## config.mk

```make
export PLATFORM = asap7
export DESIGN_NAME = mem_port_arbiter
export DESIGN_NICKNAME = d
export VERILOG_FILES = /design/src/rtl/mem_arb_pkg.sv /design/src/rtl/mem_timeout_ctr.sv /design/src/rtl/mem_port_arbiter.sv
export SDC_FILE = /design/constraint.sdc
export NUM_CORES = 1
export LEC_CHECK = 0
export BUFFER_PORTS_ARGS = -buffer_cell BUFx2_ASAP7_75t_R
export CELL_PAD_IN_SITES_DETAIL_PLACEMENT = 0
export CELL_PAD_IN_SITES_GLOBAL_PLACEMENT = 1
export CORE_MARGIN = 3
export CORE_UTILIZATION = 30
export CORNER = WC
export CTS_BUF_LIST = BUFx4_ASAP7_75t_R BUFx8_ASAP7_75t_R
export CTS_CLUSTER_SIZE = 30
export DETAILED_ROUTE_END_ITERATION = 10
export PLACE_DENSITY = 0.64
export SLEW_MARGIN = 20
export SYNTH_ARGS = -nofsm -noshare
export SYNTH_HDL_FRONTEND = slang
export SYNTH_HIERARCHICAL = 1
export SYNTH_MINIMUM_KEEP_SIZE = 0
export SYNTH_SLANG_ARGS = --single-unit
export TNS_END_PERCENT = 30
```

## constraint.sdc

```tcl
# times in ps, capacitances in fF
create_clock -name clk -period 600 [get_ports clk]
set_input_delay 60 -clock clk [delete_from_list [all_inputs] [get_ports clk]]
set_output_delay 60 -clock clk [all_outputs]
set_load 10 [all_outputs]
```

## src/rtl/mem_arb_pkg.sv

```systemverilog
// mem_arb_pkg
//   Shared definitions for the memory port arbiter: FSM state encoding,
//   grant source select values and the timeout counter width helper.
package mem_arb_pkg;

  typedef enum logic [1:0] {
    IDLE       = 2'd0,
    PT_ACCESS  = 2'd1,
    CPU_ACCESS = 2'd2,
    RESP       = 2'd3
  } arb_state_e;

  // Which requester owns the current access / response.
  localparam logic SRC_PT  = 1'b0;
  localparam logic SRC_CPU = 1'b1;

  // Bits needed to hold the values 0..cycles.
  function automatic int unsigned tmo_cnt_w(input int unsigned cycles);
    return $clog2(cycles + 32'd1);
  endfunction

endpackage

```

## src/rtl/mem_timeout_ctr.sv

```systemverilog
// mem_timeout_ctr
//   Counts memory-request cycles that pass without an acknowledge.
//   Ports:
//     clk, rst_n  clock, asynchronous active-low reset
//     clear_i     restart the count (asserted on entry to an access)
//     enable_i    this cycle is a request cycle without acknowledge
//     expired_o   combinational: this is the TIMEOUT_CYCLES-th unacknowledged
//                 request cycle, so the access must be aborted at the next edge
module mem_timeout_ctr
  import mem_arb_pkg::*;
#(
  parameter int unsigned TIMEOUT_CYCLES = 255
) (
  input  logic clk,
  input  logic rst_n,
  input  logic clear_i,
  input  logic enable_i,
  output logic expired_o
);

  localparam int unsigned      CNT_W = tmo_cnt_w(TIMEOUT_CYCLES);
  // cnt_q holds the number of waited cycles already completed, so the
  // current cycle is number cnt_q+1; expiry fires when that equals the limit.
  localparam logic [CNT_W-1:0] LAST  = CNT_W'(TIMEOUT_CYCLES - 32'd1);
  localparam logic [CNT_W-1:0] ONE   = CNT_W'(1);

  logic [CNT_W-1:0] cnt_q;

  // Wait-cycle counter, saturating at LAST.
  always_ff @(posedge clk or negedge rst_n) begin
    if (!rst_n) begin
      cnt_q <= '0;
    end else if (clear_i) begin
      cnt_q <= '0;
    end else if (enable_i && (cnt_q != LAST)) begin
      cnt_q <= cnt_q + ONE;
    end else begin
      cnt_q <= cnt_q;
    end
  end

  assign expired_o = enable_i & (cnt_q == LAST);

endmodule

```

## src/rtl/mem_port_arbiter.sv

```systemverilog
// mem_port_arbiter
//   Merges MMU page-table reads and CPU data accesses onto one req/ack
//   memory port. Page-table walks have priority; a bus timeout aborts any
//   access whose acknowledge never arrives. All outputs are registered.
//   Ports:
//     pt_addr/pt_read            page-table read request (single-cycle pulse)
//     pt_data/pt_ready           PTE data, held; one-cycle completion pulse
//     cpu_addr/cpu_addr_ok/cpu_fault, cpu_read/cpu_write/cpu_wdata/cpu_be
//                                CPU level request with translation status
//     cpu_rdata/cpu_ready/cpu_err read data (held), completion pulse, error
//     mem_req/mem_we/mem_addr/mem_wdata/mem_be, mem_rdata/mem_ack
//                                memory port
//     bus_error                  one-cycle pulse when an access times out
module mem_port_arbiter
  import mem_arb_pkg::*;
#(
  parameter int unsigned ADDR_W         = 32,
  parameter int unsigned DATA_W         = 32,
  parameter int unsigned TIMEOUT_CYCLES = 255
) (
  input  logic                  clk,
  input  logic                  rst_n,
  input  logic [ADDR_W-1:0]     pt_addr,
  input  logic                  pt_read,
  output logic [DATA_W-1:0]     pt_data,
  output logic                  pt_ready,
  input  logic [ADDR_W-1:0]     cpu_addr,
  input  logic                  cpu_addr_ok,
  input  logic                  cpu_fault,
  input  logic                  cpu_read,
  input  logic                  cpu_write,
  input  logic [DATA_W-1:0]     cpu_wdata,
  input  logic [DATA_W/8-1:0]   cpu_be,
  output logic [DATA_W-1:0]     cpu_rdata,
  output logic                  cpu_ready,
  output logic                  cpu_err,
  output logic                  mem_req,
  output logic                  mem_we,
  output logic [ADDR_W-1:0]     mem_addr,
  output logic [DATA_W-1:0]     mem_wdata,
  output logic [DATA_W/8-1:0]   mem_be,
  input  logic [DATA_W-1:0]     mem_rdata,
  input  logic                  mem_ack,
  output logic                  bus_error
);

  localparam int unsigned BE_W = DATA_W / 8;

  arb_state_e          state_q;
  logic                src_q;
  logic                pt_pending_q;
  logic [ADDR_W-1:0]   pt_addr_q;
  logic                mem_req_q;
  logic                mem_we_q;
  logic [ADDR_W-1:0]   mem_addr_q;
  logic [DATA_W-1:0]   mem_wdata_q;
  logic [BE_W-1:0]     mem_be_q;
  logic [DATA_W-1:0]   pt_data_q;
  logic                pt_ready_q;
  logic [DATA_W-1:0]   cpu_rdata_q;
  logic                cpu_ready_q;
  logic                cpu_err_q;
  logic                bus_error_q;

  logic cpu_req_s;
  logic pt_start_s;
  logic cpu_start_s;
  logic in_access_s;
  logic tmo_expired_s;

  assign cpu_req_s   = cpu_read | cpu_write;
  assign pt_start_s  = (state_q == IDLE) & (pt_pending_q | pt_read);
  assign cpu_start_s = (state_q == IDLE) & ~(pt_pending_q | pt_read) & cpu_req_s
                       & cpu_addr_ok & ~cpu_fault;
  assign in_access_s = (state_q == PT_ACCESS) | (state_q == CPU_ACCESS);

  mem_timeout_ctr #(
    .TIMEOUT_CYCLES(TIMEOUT_CYCLES)
  ) u_timeout (
    .clk      (clk),
    .rst_n    (rst_n),
    .clear_i  (pt_start_s | cpu_start_s),
    .enable_i (in_access_s & ~mem_ack),
    .expired_o(tmo_expired_s)
  );

  // Arbitration FSM with its registered datapath and outputs.
  always_ff @(posedge clk or negedge rst_n) begin
    if (!rst_n) begin
      state_q      <= IDLE;
      src_q        <= SRC_PT;
      pt_pending_q <= 1'b0;
      pt_addr_q    <= '0;
      mem_req_q    <= 1'b0;
      mem_we_q     <= 1'b0;
      mem_addr_q   <= '0;
      mem_wdata_q  <= '0;
      mem_be_q     <= '0;
      pt_data_q    <= '0;
      pt_ready_q   <= 1'b0;
      cpu_rdata_q  <= '0;
      cpu_ready_q  <= 1'b0;
      cpu_err_q    <= 1'b0;
      bus_error_q  <= 1'b0;
    end else begin
      pt_ready_q  <= 1'b0;
      cpu_ready_q <= 1'b0;
      cpu_err_q   <= 1'b0;
      bus_error_q <= 1'b0;
      // Every pulse is remembered; repeated pulses collapse into one walk.
      // The most recent pulse supplies the address.
      if (pt_read) begin
        pt_pending_q <= 1'b1;
        pt_addr_q    <= pt_addr;
      end else begin
        pt_pending_q <= pt_pending_q;
      end

      case (state_q)
        IDLE: begin
          if (pt_pending_q || pt_read) begin
            state_q      <= PT_ACCESS;
            src_q        <= SRC_PT;
            pt_pending_q <= 1'b0;
            mem_req_q    <= 1'b1;
            mem_we_q     <= 1'b0;
            mem_addr_q   <= pt_read ? pt_addr : pt_addr_q;
            mem_wdata_q  <= '0;
            mem_be_q     <= '1;
          end else if (cpu_req_s && cpu_addr_ok && cpu_fault) begin
            // Translation fault: answer at once, the memory is never touched.
            state_q     <= RESP;
            src_q       <= SRC_CPU;
            cpu_ready_q <= 1'b1;
            cpu_err_q   <= 1'b1;
          end else if (cpu_req_s && cpu_addr_ok) begin
            state_q     <= CPU_ACCESS;
            src_q       <= SRC_CPU;
            mem_req_q   <= 1'b1;
            mem_we_q    <= cpu_write;
            mem_addr_q  <= cpu_addr;
            mem_wdata_q <= cpu_wdata;
            mem_be_q    <= cpu_be;
          end else begin
            state_q <= IDLE;
          end
        end

        PT_ACCESS, CPU_ACCESS: begin
          // An acknowledge in the expiry cycle still completes normally.
          if (mem_ack) begin
            state_q   <= RESP;
            mem_req_q <= 1'b0;
            if (src_q == SRC_PT) begin
              pt_ready_q <= 1'b1;
              pt_data_q  <= mem_rdata;
            end else begin
              cpu_ready_q <= 1'b1;
              if (!mem_we_q) begin
                cpu_rdata_q <= mem_rdata;
              end else begin
                cpu_rdata_q <= cpu_rdata_q;
              end
            end
          end else if (tmo_expired_s) begin
            state_q     <= RESP;
            mem_req_q   <= 1'b0;
            bus_error_q <= 1'b1;
            if (src_q == SRC_PT) begin
              // A zero PTE is invalid, so the MMU turns this into a page fault.
              pt_ready_q <= 1'b1;
              pt_data_q  <= '0;
            end else begin
              cpu_ready_q <= 1'b1;
              cpu_err_q   <= 1'b1;
            end
          end else begin
            state_q <= state_q;
          end
        end

        RESP: begin
          state_q <= IDLE;
        end

        default: begin
          state_q   <= IDLE;
          mem_req_q <= 1'b0;
        end
      endcase
    end
  end

  assign pt_data   = pt_data_q;
  assign pt_ready  = pt_ready_q;
  assign cpu_rdata = cpu_rdata_q;
  assign cpu_ready = cpu_ready_q;
  assign cpu_err   = cpu_err_q;
  assign mem_req   = mem_req_q;
  assign mem_we    = mem_we_q;
  assign mem_addr  = mem_addr_q;
  assign mem_wdata = mem_wdata_q;
  assign mem_be    = mem_be_q;
  assign bus_error = bus_error_q;

endmodule
```

==> results_dict.tcl, run 1 <==
set metrics [dict create \
    status "finished, final reports clean" \
    slowest_stage "DFFASRHQNx1" \
    tightest_slew_ps 261 \
    avgViaCountPerCell 6.11 \
    synth_common_cells "DFFASRHQNx1, INVx1, OA21x2, NAND2x1, BUFx2" \
    fmax_ghz 1.80 \
    setup_violations 0 \
    period_needed_ps 557 \
    ant_nets 0 \
    yosysWarnings 33 \
    yosys.area.top_type "DFFASRHQNx1" \
    pwr-share-clk 0.140 \
    gp_congestion 0.534 \
    power-per-cell-area_mw_per_mm2 8090 \
    netlist_top_cells_area "DFFASRHQNx1, OA21x2, INVx1" \
    htree_levels 4 \
    slew_violations 0 \
    die-area_sq_um 671 \
    design_area_sq_um 168 \
    ys_seq_area_frac 0.580 \
    critical_path_class "flop to flop" \
    firstDrtPassIters 4 \
    num-nets-final 1523 \
    hp-class "input port to flop" \
    slew_headroom 0.184 \
    rows 72 \
    track_usage 0.0645 \
    syn_area_sq_um 119 \
    cts_setup_buffers 0 \
    syn_area_per_cell_sq_um 0.161 \
    worst_slack_ps 43.0 \
    power.leakage_nw 1580 \
    numCtsBuffers 17 \
    die_h_microns 25.9 \
    area_delta_synth_final_pct 40.9 \
    grt_pass1_vias 8804 \
    avgRoutedWirePerCell_microns 2.37 \
    async_reset_ff_frac 1.00 \
    worst_r2r_path_depth 8 \
    ys_types 33 \
    intPower_uw 705 \
    cts.sinks 182 \
    dr_wl_m4_microns 641 \
    holdBufCountCts 231 \
    fin_setup_tns_ps 0 \
    grt_pass1_wl_microns 5340 \
    cts_tree "built" \
    synth_top_area_share 0.580 \
    min_path_cells 4 \
    fill_cells 2033 \
    wl_m3_microns 1490 \
    rsz0062_at_grt "false" \
    clkTransAtPathRegs_ps 28 \
    crit_required_ps 688 \
    vias 9396 \
    grt_start_max_net_pins 78 \
    diodes 0 \
    path_cells "XOR2x2, AND2x2, INVx1, NOR2x1, OA21x2, NAND2x2, BUFx5, AO22x1" \
    die_width_microns 25.9 \
    clk_latency_ps 121 \
    place_hpwl_microns 2710 \
    clock_path_buffers 2 \
    synth-seq-cells 182 \
    wl_m2_microns 1300 \
    hold_violations 0 \
    start_kind "flop" \
    fin_skew_ps 8.44 \
    p_sw_uw 649 \
    drc 0 \
    critPathCaptureType "flop" \
    preCtsSetupSlack_ps 57.8 \
    port_buffers 277 \
    seqPwrFrac 0.308 \
    critical-path-top-delay-family "flip-flops" \
    drtIter0Drc 234 \
    routed_wl_microns 3650 \
    drive_gt1_frac 0.509 \
    crit_fanout 33 \
    worst_path_largest_cell_delay_ps 121 \
    synth_ff_type "DFFASRHQNx1" \
    ir_drop_mv 2.90 \
    placed_area_sq_um 146 \
    final_util 0.434 \
    crit_buf_inv 2 \
    maxCapViolations 0 \
    swShare 0.479 \
    arrival_ps 645 \
    pwr-share-comb 0.552 \
    grt-ovfl-total 0 \
    clock-root-buffer "BUFx4" \
    synth_most_common_cell "DFFASRHQNx1" \
    coreArea_sq_um 386 \
    io_pins 278 \
    initial_core_util 0.308 \
    syn_inst 736 \
    timing.final.crit_share 0.928 \
    path_depth 8 \
]
==> metal layers <==
metal / vias to the layer above / global-route usage
M7: - / 0
M6: 0 / 0
M5: 2 / 0.0265
M4: 147 / 0.0539
M3: 629 / 0.109
M2: 5110 / 0.132
M1: 3508 / -
==> sequential cells by signal, indices dropped and copies added, names as in the netlist <==
name / count
mem_we: 1
pt_ready: 1
cpu_err: 1
bus_error: 1
mem_wdata: 32
state_q: 2
cpu_rdata: 32
mem_req: 1
u_timeout/cnt_q: 8
cpu_ready: 1
pt_data: 32
pt_addr_q: 32
mem_addr: 32
src_q: 1
pt_pending_q: 1
mem_be: 4
==> path summary, 6_finish.rpt <==
path | startpoint | to | slack, ps
worst max-delay path | state_q[1] | pt_data[31] | 43
worst min-delay path | mem_ack | bus_error | 13
worst min register to register | mem_req | mem_req | 85
max in group asynchronous | rst_n | pt_addr_q[5] | 474
worst max register to register | state_q[1] | pt_data[31] | 43
min in group asynchronous | rst_n | pt_addr_q[29] | 19
==> kinds of logic (layout without fill, tap and decap cells) <==
group,after synthesis,in the layout,synth area share
AOI/OAI and AO/OA,180,180,0.187
xor gates and xnor gates,5,5,0.00675
buffers and inverters,224,702,0.113
DFF,182,182,0.580
other,2,182,0.000736
and+or+nand+nor,143,143,0.112
==> power by group through the flow <==
stage | Clock, mW | Sequential, mW | Combinational [mW]
2_1_floorplan | 0 | 0.419 | 0.599
3_3_place_gp | 0 | 0.424 | 0.733
3_5_place_dp | 0 | 0.424 | 0.735
4_1_cts | 0.194 | 0.419 | 0.757
5_1_grt | 0.203 | 0.423 | 0.780
6_report | 0.190 | 0.418 | 0.748
==> placed cells by master (no fill, tap or decap), drive strengths merged, types with 13 or more instances in the layout <==
cell type,synthesis,routed
BUF,77,544
DFFASRHQN,182,182
TIEHI,2,182
INV,147,157
OA21,67,67
NAND2,61,61
AND3,41,41
AO22,34,34
AO32,33,33
AO221,30,30
AND2,13,13
==> per-stage QoR <==
step | hold WS, ps | std cells | total power [mW]
after floorplan | 31.8 | 916 | 1.02
after global placement | 78.2 | 1273 | 1.16
after detailed placement | 78.2 | 1273 | 1.16
after CTS | 3.16 | 1534 | 1.37
after global routing | 4.33 | 1538 | 1.41
final | 12.7 | 1538 | 1.36
==> final cells by class <==
type	instances	area (sq um)	area share
sequential	182	69.0	0.412
timing repair buffer	525	39.2	0.234
multi-input combinational	328	36.3	0.217
tie	182	7.96	0.0475
inverter	147	6.49	0.0387
tap	144	4.20	0.0251
clock buffer	19	3.18	0.0190
clock inverter	11	1.15	0.00688
==> tightest hold or removal path: stages <==
cell	delay, ps
BUFx2	21
BUFx2	33
INVx1	15
AND3x1	26
Note: power is estimated with default switching activity, not from simulation.
==> run 2: changes to the inputs <==
--- a/config.mk
+++ b/config.mk
@@ -5,16 +5,17 @@
 export SDC_FILE = /design/constraint.sdc
 export NUM_CORES = 1
 export LEC_CHECK = 0
+export ABC_AREA = 1
 export BUFFER_PORTS_ARGS = -buffer_cell BUFx2_ASAP7_75t_R
 export CELL_PAD_IN_SITES_DETAIL_PLACEMENT = 0
 export CELL_PAD_IN_SITES_GLOBAL_PLACEMENT = 1
 export CORE_MARGIN = 3
-export CORE_UTILIZATION = 30
+export CORE_UTILIZATION = 44
 export CORNER = WC
 export CTS_BUF_LIST = BUFx4_ASAP7_75t_R BUFx8_ASAP7_75t_R
 export CTS_CLUSTER_SIZE = 30
 export DETAILED_ROUTE_END_ITERATION = 10
-export PLACE_DENSITY = 0.64
+export PLACE_DENSITY = 0.86
 export SLEW_MARGIN = 20
 export SYNTH_ARGS = -nofsm -noshare
 export SYNTH_HDL_FRONTEND = slang
==> results_dict.tcl, run 2 <==
set metrics [dict create \
    crit_start "state_q[1]" \
    pwr-share-clk 0.136 \
    grt_pass1_vias 10155 \
    timing.final.crit_share 0.949 \
    htree_levels 4 \
    syn_area_sq_um 142 \
    pwr-share-comb 0.580 \
    num-nets-final 1763 \
    die-area_sq_um 574 \
    final_cells 1765 \
    start_kind "flop" \
    arrival_ps 650 \
    gp_congestion 0.552 \
    ant_nets 0 \
    reg2reg_slack_ps 30 \
    avgRoutedWirePerCell_microns 2.19 \
    hold_violations 0 \
    diodes 0 \
    final_util 0.604 \
    place_hpwl_microns 2830 \
    die_width_microns 24.0 \
    syn_inst 980 \
    power-per-cell-area_mw_per_mm2 7620 \
    power.leakage_nw 1910 \
    netlist_top_cells_area "DFFASRHQNx1, OAI21x1, AOI21x1" \
    crit_fanout 65 \
    rows 65 \
    period_needed_ps 570 \
    r2r_start "state_q[1]" \
    final_cell_mix "BUFx2, INVx1, DFFASRHQNx1, TIEHIx1, OAI21x1" \
    swShare 0.531 \
    clkTransAtPathRegs_ps 28 \
    fmax_ghz 1.76 \
    vias 10890 \
    cts.sinks 182 \
    p_sw_uw 766 \
    worst_r2r_path_depth 10 \
    ys_types 28 \
    fin_setup_tns_ps 0 \
    port_buffers 277 \
    fin_skew_ps 10.9 \
    track_usage 0.0802 \
    intPower_uw 676 \
    grt_pass1_wl_microns 5850 \
    syn_area_per_cell_sq_um 0.145 \
    tightest_slew_ps 238 \
    rsz0062_at_grt "false" \
    seqPwrFrac 0.284 \
    ir_drop_mv 2.50 \
    grt-ovfl-total 0 \
    synth_most_common_cell "INVx1" \
    slew_headroom 0.255 \
    ys_seq_area_frac 0.487 \
    worst_path_largest_cell_delay_ps 95 \
    synth_common_cells "INVx1, DFFASRHQNx1, OAI21x1, AOI21x1, AND2x2" \
    async_reset_ff_frac 1.00 \
    timing.hold.ws_ps 5.36 \
    clock-root-buffer "BUFx4" \
    synth-seq-cells 182 \
    die_h_microns 24.0 \
    critPathCaptureType "flop" \
    maxCapViolations 0 \
    setup.worst_path.end "pt_data[7]" \
    status "finished, final reports clean" \
    area_delta_synth_final_pct 33.7 \
    crit_required_ps 681 \
    slew_violations 0 \
    drc 0 \
    cts_tree "built" \
    synth_ff_type "DFFASRHQNx1" \
    clock_path_buffers 2 \
    mostFrequentLayoutCell "BUFx2" \
    coreArea_sq_um 314 \
    drtIter0Drc 130 \
    critical_path_class "flop to flop" \
    grt_start_max_net_pins 82 \
    yosysWarnings 33 \
    reg2reg_to "pt_data[7]" \
    routed_wl_microns 3860 \
    avgViaCountPerCell 6.17 \
    path_cells "XNOR2x2, NOR2x1, AND3x1, NOR2x2, INVx1, NAND2x1, NOR2x1, BUFx6f, NAND2x1, OAI21x1" \
    firstDrtPassIters 4 \
    drive_gt1_frac 0.398 \
    clk_latency_ps 122 \
    hp-class "input port to flop" \
    dp.cells 1498 \
    setup_violations 0 \
    io_pins 278 \
    numCtsBuffers 17 \
    yosys.area.top_type "DFFASRHQNx1" \
    synth_top_area_share 0.487 \
    slowest_stage "DFFASRHQNx1" \
    initial_core_util 0.452 \
]
## run 2: stage by stage
step / cell area, sq um / worst slack [ps] / power [mW]
global placement: 168 / 41.8 / 1.23
global route: 190 / 8.74 / 1.50
finish: 190 / 30.4 / 1.44
CTS: 187 / 37.4 / 1.45
detailed placement: 168 / 34.4 / 1.24
floorplan: 150 / 67.5 / 1.11
## run 2: worst min-delay path by stage
stage	from	endpoint	slack, ps	cells after the start
after floorplan	rst_n	bus_error	32	0
after global placement	mem_wdata[16]	mem_wdata[16]	81	1
after detailed placement	mem_wdata[11]	mem_wdata[11]	82	1
after CTS	pt_addr[16]	pt_addr_q[16]	0.09	3
after global routing	cpu_wdata[5]	mem_wdata[5]	0.1	4
final	mem_ack	bus_error	5	4
## run 2: kinds of logic (layout without fill, tap and decap cells)
family                    after synthesis  count (layout)  share of synthesized area
DFF                                   182             182                      0.487
xor gates and xnor gates                1               1                    0.00113
other                                   2             182                   0.000617
buffers and inverters                 285             760                      0.120
AOI/OAI and AO/OA                     294             294                      0.235
and+or+nand+nor                       216             216                      0.157
## run 2: per-layer routing
layer / wire (microns) / share of wire / vias to the layer above / GRT usage
M1: - / - / 4109 / -
M2: 1280 / 0.33 / 5861 / 0.161
M3: 1760 / 0.45 / 725 / 0.150
M4: 513 / 0.13 / 191 / 0.0440
M5: 310 / 0.080 / 4 / 0.0404
M6: 0 / 0 / 0 / 0
M7: 0 / 0 / - / 0
## run 2: final cells by class
cell class | count | area (sq um)
flip-flops and latches | 182 | 69.0
inverters | 192 | 8.60
tie cells | 182 | 7.96
multi-input cells | 511 | 55.7
clock buffers | 21 | 3.46
fillers | 1596 | 124
clock inverters | 10 | 0.904
repair buffers | 537 | 40.2
well taps | 130 | 3.79
## run 2: worst max-delay path, delay by kind of cell (launching register included)
family / cells / cell delay, ps
AND/OR/NAND/NOR: 6 / 205
AO/OA/AOI/OAI: 1 / 19
buffers and inverters: 2 / 124
flip-flops: 1 / 95
XOR/XNOR: 1 / 65
## run 2: what timing repair did
action,in CTS,in global routing
setup buffers,0,0
hold buffers,205,29
hold endpoints to repair,245,29
## run 2: power by group through the flow
stage	combinational, mW	sequential, mW	clock, mW
final	0.839	0.410	0.196
after global routing	0.878	0.415	0.207
after CTS	0.843	0.410	0.199
after detailed placement	0.824	0.417	0
after global placement	0.819	0.415	0
after floorplan	0.694	0.411	0
==> run 3: changes to the inputs <==
--- a/config.mk
+++ b/config.mk
@@ -6,16 +6,17 @@
 export NUM_CORES = 1
 export LEC_CHECK = 0
 export ABC_AREA = 1
-export BUFFER_PORTS_ARGS = -buffer_cell BUFx2_ASAP7_75t_R
+export BUFFER_PORTS_ARGS = -buffer_cell BUFx4_ASAP7_75t_R
 export CELL_PAD_IN_SITES_DETAIL_PLACEMENT = 0
 export CELL_PAD_IN_SITES_GLOBAL_PLACEMENT = 1
 export CORE_MARGIN = 3
-export CORE_UTILIZATION = 44
+export CORE_UTILIZATION = 40
 export CORNER = WC
 export CTS_BUF_LIST = BUFx4_ASAP7_75t_R BUFx8_ASAP7_75t_R
 export CTS_CLUSTER_SIZE = 30
 export DETAILED_ROUTE_END_ITERATION = 10
-export PLACE_DENSITY = 0.86
+export PLACE_DENSITY = 0.82
+export SKIP_LAST_GASP = 1
 export SLEW_MARGIN = 20
 export SYNTH_ARGS = -nofsm -noshare
 export SYNTH_HDL_FRONTEND = slang
==> constraint.sdc (replaced) <==
# times in ps, capacitances in fF
create_clock -name clk -period 470 [get_ports clk]
set_input_delay 47 -clock clk [delete_from_list [all_inputs] [get_ports clk]]
set_output_delay 47 -clock clk [all_outputs]
set_load 10 [all_outputs]
==> results_dict.tcl, run 3 (synthesis results as in run 2) <==
set metrics [dict create \
    area_delta_synth_final_pct 41.1 \
    firstDrtPassIters 4 \
    power-per-cell-area_mw_per_mm2 9660 \
    die_width_microns 24.8 \
    critPathCaptureType "flop" \
    power.total_mw 1.93 \
    gp_congestion 0.559 \
    crit_required_ps 555 \
    dr_wl_m4_microns 600 \
    grt_pass1_wl_microns 5930 \
    pwr-share-clk 0.132 \
    mostFrequentLayoutCell "BUFx4" \
    drtIter0Drc 124 \
    design_area_sq_um 200 \
    io_pins 278 \
    fmax_ghz 2.17 \
    avgRoutedWirePerCell_microns 2.16 \
    fill_cells 1757 \
    crit_fanout 11 \
    track_usage 0.0762 \
    fin_skew_ps 10.0 \
    diodes 0 \
    grt_start_max_net_pins 84 \
    rows 68 \
    intPower_uw 938 \
    num-nets-final 1783 \
    htree_levels 4 \
    fin_setup_tns_ps 0 \
    rsz0062_at_grt "true" \
    power.leakage_nw 2200 \
    status "finished, final reports clean" \
    place_hpwl_microns 2880 \
    placed_area_sq_um 178 \
    p_sw_uw 993 \
    die-area_sq_um 616 \
    period_needed_ps 461 \
    maxCapViolations 0 \
    clkTransAtPathRegs_ps 31 \
    critical_path_class "flop to flop" \
    worst_slack_ps 9.20 \
    die_h_microns 24.8 \
    tightest_slew_ps 245 \
    routed_wl_microns 3860 \
    timing.final.crit_share 0.980 \
    arrival_ps 546 \
    setup_violations 0 \
    drc 0 \
    critical-path-top-delay-family "simple AND/OR/NAND/NOR gates" \
    final_cell_mix "BUFx4, BUFx2, INVx1, DFFASRHQNx1, TIEHIx1" \
    cts_setup_buffers 0 \
    avgViaCountPerCell 6.04 \
    preCtsSetupSlack_ps -6.50 \
    ant_nets 0 \
    drive_gt1_frac 0.407 \
    grt-ovfl-total 0 \
    hp-class "input port to flop" \
    swShare 0.514 \
    slew_headroom 0.235 \
    ir_drop_mv 3.03 \
    hold_violations 0 \
    slowest_stage "DFFASRHQNx1" \
    wl_m2_microns 1360 \
    port_buffers 277 \
    pwr-share-comb 0.599 \
    wl_m3_microns 1680 \
    numCtsBuffers 17 \
    worst_path_largest_cell_delay_ps 93 \
    clock-root-buffer "BUFx4" \
    clock_path_buffers 2 \
    coreArea_sq_um 345 \
    clk_latency_ps 122 \
    vias 10815 \
    dp.cells 1521 \
    cts_tree "built" \
    start_kind "flop" \
    slew_violations 0 \
    path_cells "XNOR2x2, NOR2x2, AND3x4, NOR2x2, INVx2, NAND2x1, NOR2x1, BUFx2, NAND2x1, OAI21x1" \
    initial_core_util 0.411 \
    final_cells 1792 \
    cts.sinks 182 \
    grt_pass1_vias 10369 \
    seqPwrFrac 0.269 \
    crit_buf_inv 2 \
]
-- run 3: cell types whose count changed in the layout (fill, tap and decap cells not counted), moves of 2 or more --
cell          delta
BUFx6f           +6
CKINVDCx5p33     +2
BUFx4          +274
INVx4            +2
BUFx2          -257
INVx8            +2
BUFx3            -3
-- run 3: final timing paths --
kind | startpoint | endpoint | slack, ps | cells after the start
max | state_q[0] | pt_data[19] | 9 | 10
min | pt_read | src_q | 10 | 3
max reg2reg | state_q[0] | pt_data[19] | 9 | 10
min reg2reg | mem_wdata[1] | mem_wdata[1] | 81 | 1
max in group asynchronous | rst_n | mem_wdata[9] | 369 | 4
min in group asynchronous | rst_n | mem_addr[17] | 14 | 4
-- run 3: per-layer routing --
| layer | vias up | track usage |
|---|---|---|
| M7 | - | 0 |
| M6 | 0 | 0 |
| M5 | 2 | 0.0287 |
| M4 | 160 | 0.0516 |
| M3 | 717 | 0.138 |
| M2 | 5786 | 0.159 |
| M1 | 4150 | - |
-- run 3: repair_timing --
action | in CTS | in global routing
cloned | 0 | 0
hold endpoints to repair | 253 | 0
hold buffers | 239 | 0
setup endpoints to repair | 13 | 21
-- run 3: cell type report --
cell class	count	area, sq um	area share
tie	182	7.96	0.0398
inverter	192	8.62	0.0431
clock buffer	18	3.08	0.0154
clock inverter	14	1.84	0.00918
multi-input combinational	511	55.8	0.279
tap	136	3.97	0.0198
sequential	182	69.0	0.345
timing repair buffer	557	49.8	0.249
-- run 3: per-stage QoR --
stage | hold slack (ps) | util
finish | 9.69 | 0.580
CTS | 5.33 | 0.580
floorplan | 18.8 | -
detailed placement | 82.2 | 0.515
global placement | 81.5 | 0.515
global route | 1.79 | 0.580
-- run 3: power groups by stage --
| stage | clock, mW | sequential (mW) | combinational (mW) |
|---|---|---|---|
| 2_1_floorplan | 0 | 0.524 | 0.902 |
| 3_3_place_gp | 0 | 0.526 | 1.13 |
| 3_5_place_dp | 0 | 0.528 | 1.14 |
| 4_1_cts | 0.260 | 0.520 | 1.17 |
| 5_1_grt | 0.271 | 0.526 | 1.21 |
| 6_report | 0.256 | 0.519 | 1.16 |
-- run 3: worst min-delay path, stage by stage --
cell and delay, ps:
BUFx4 30, NOR2x1 33, OA21x2 45
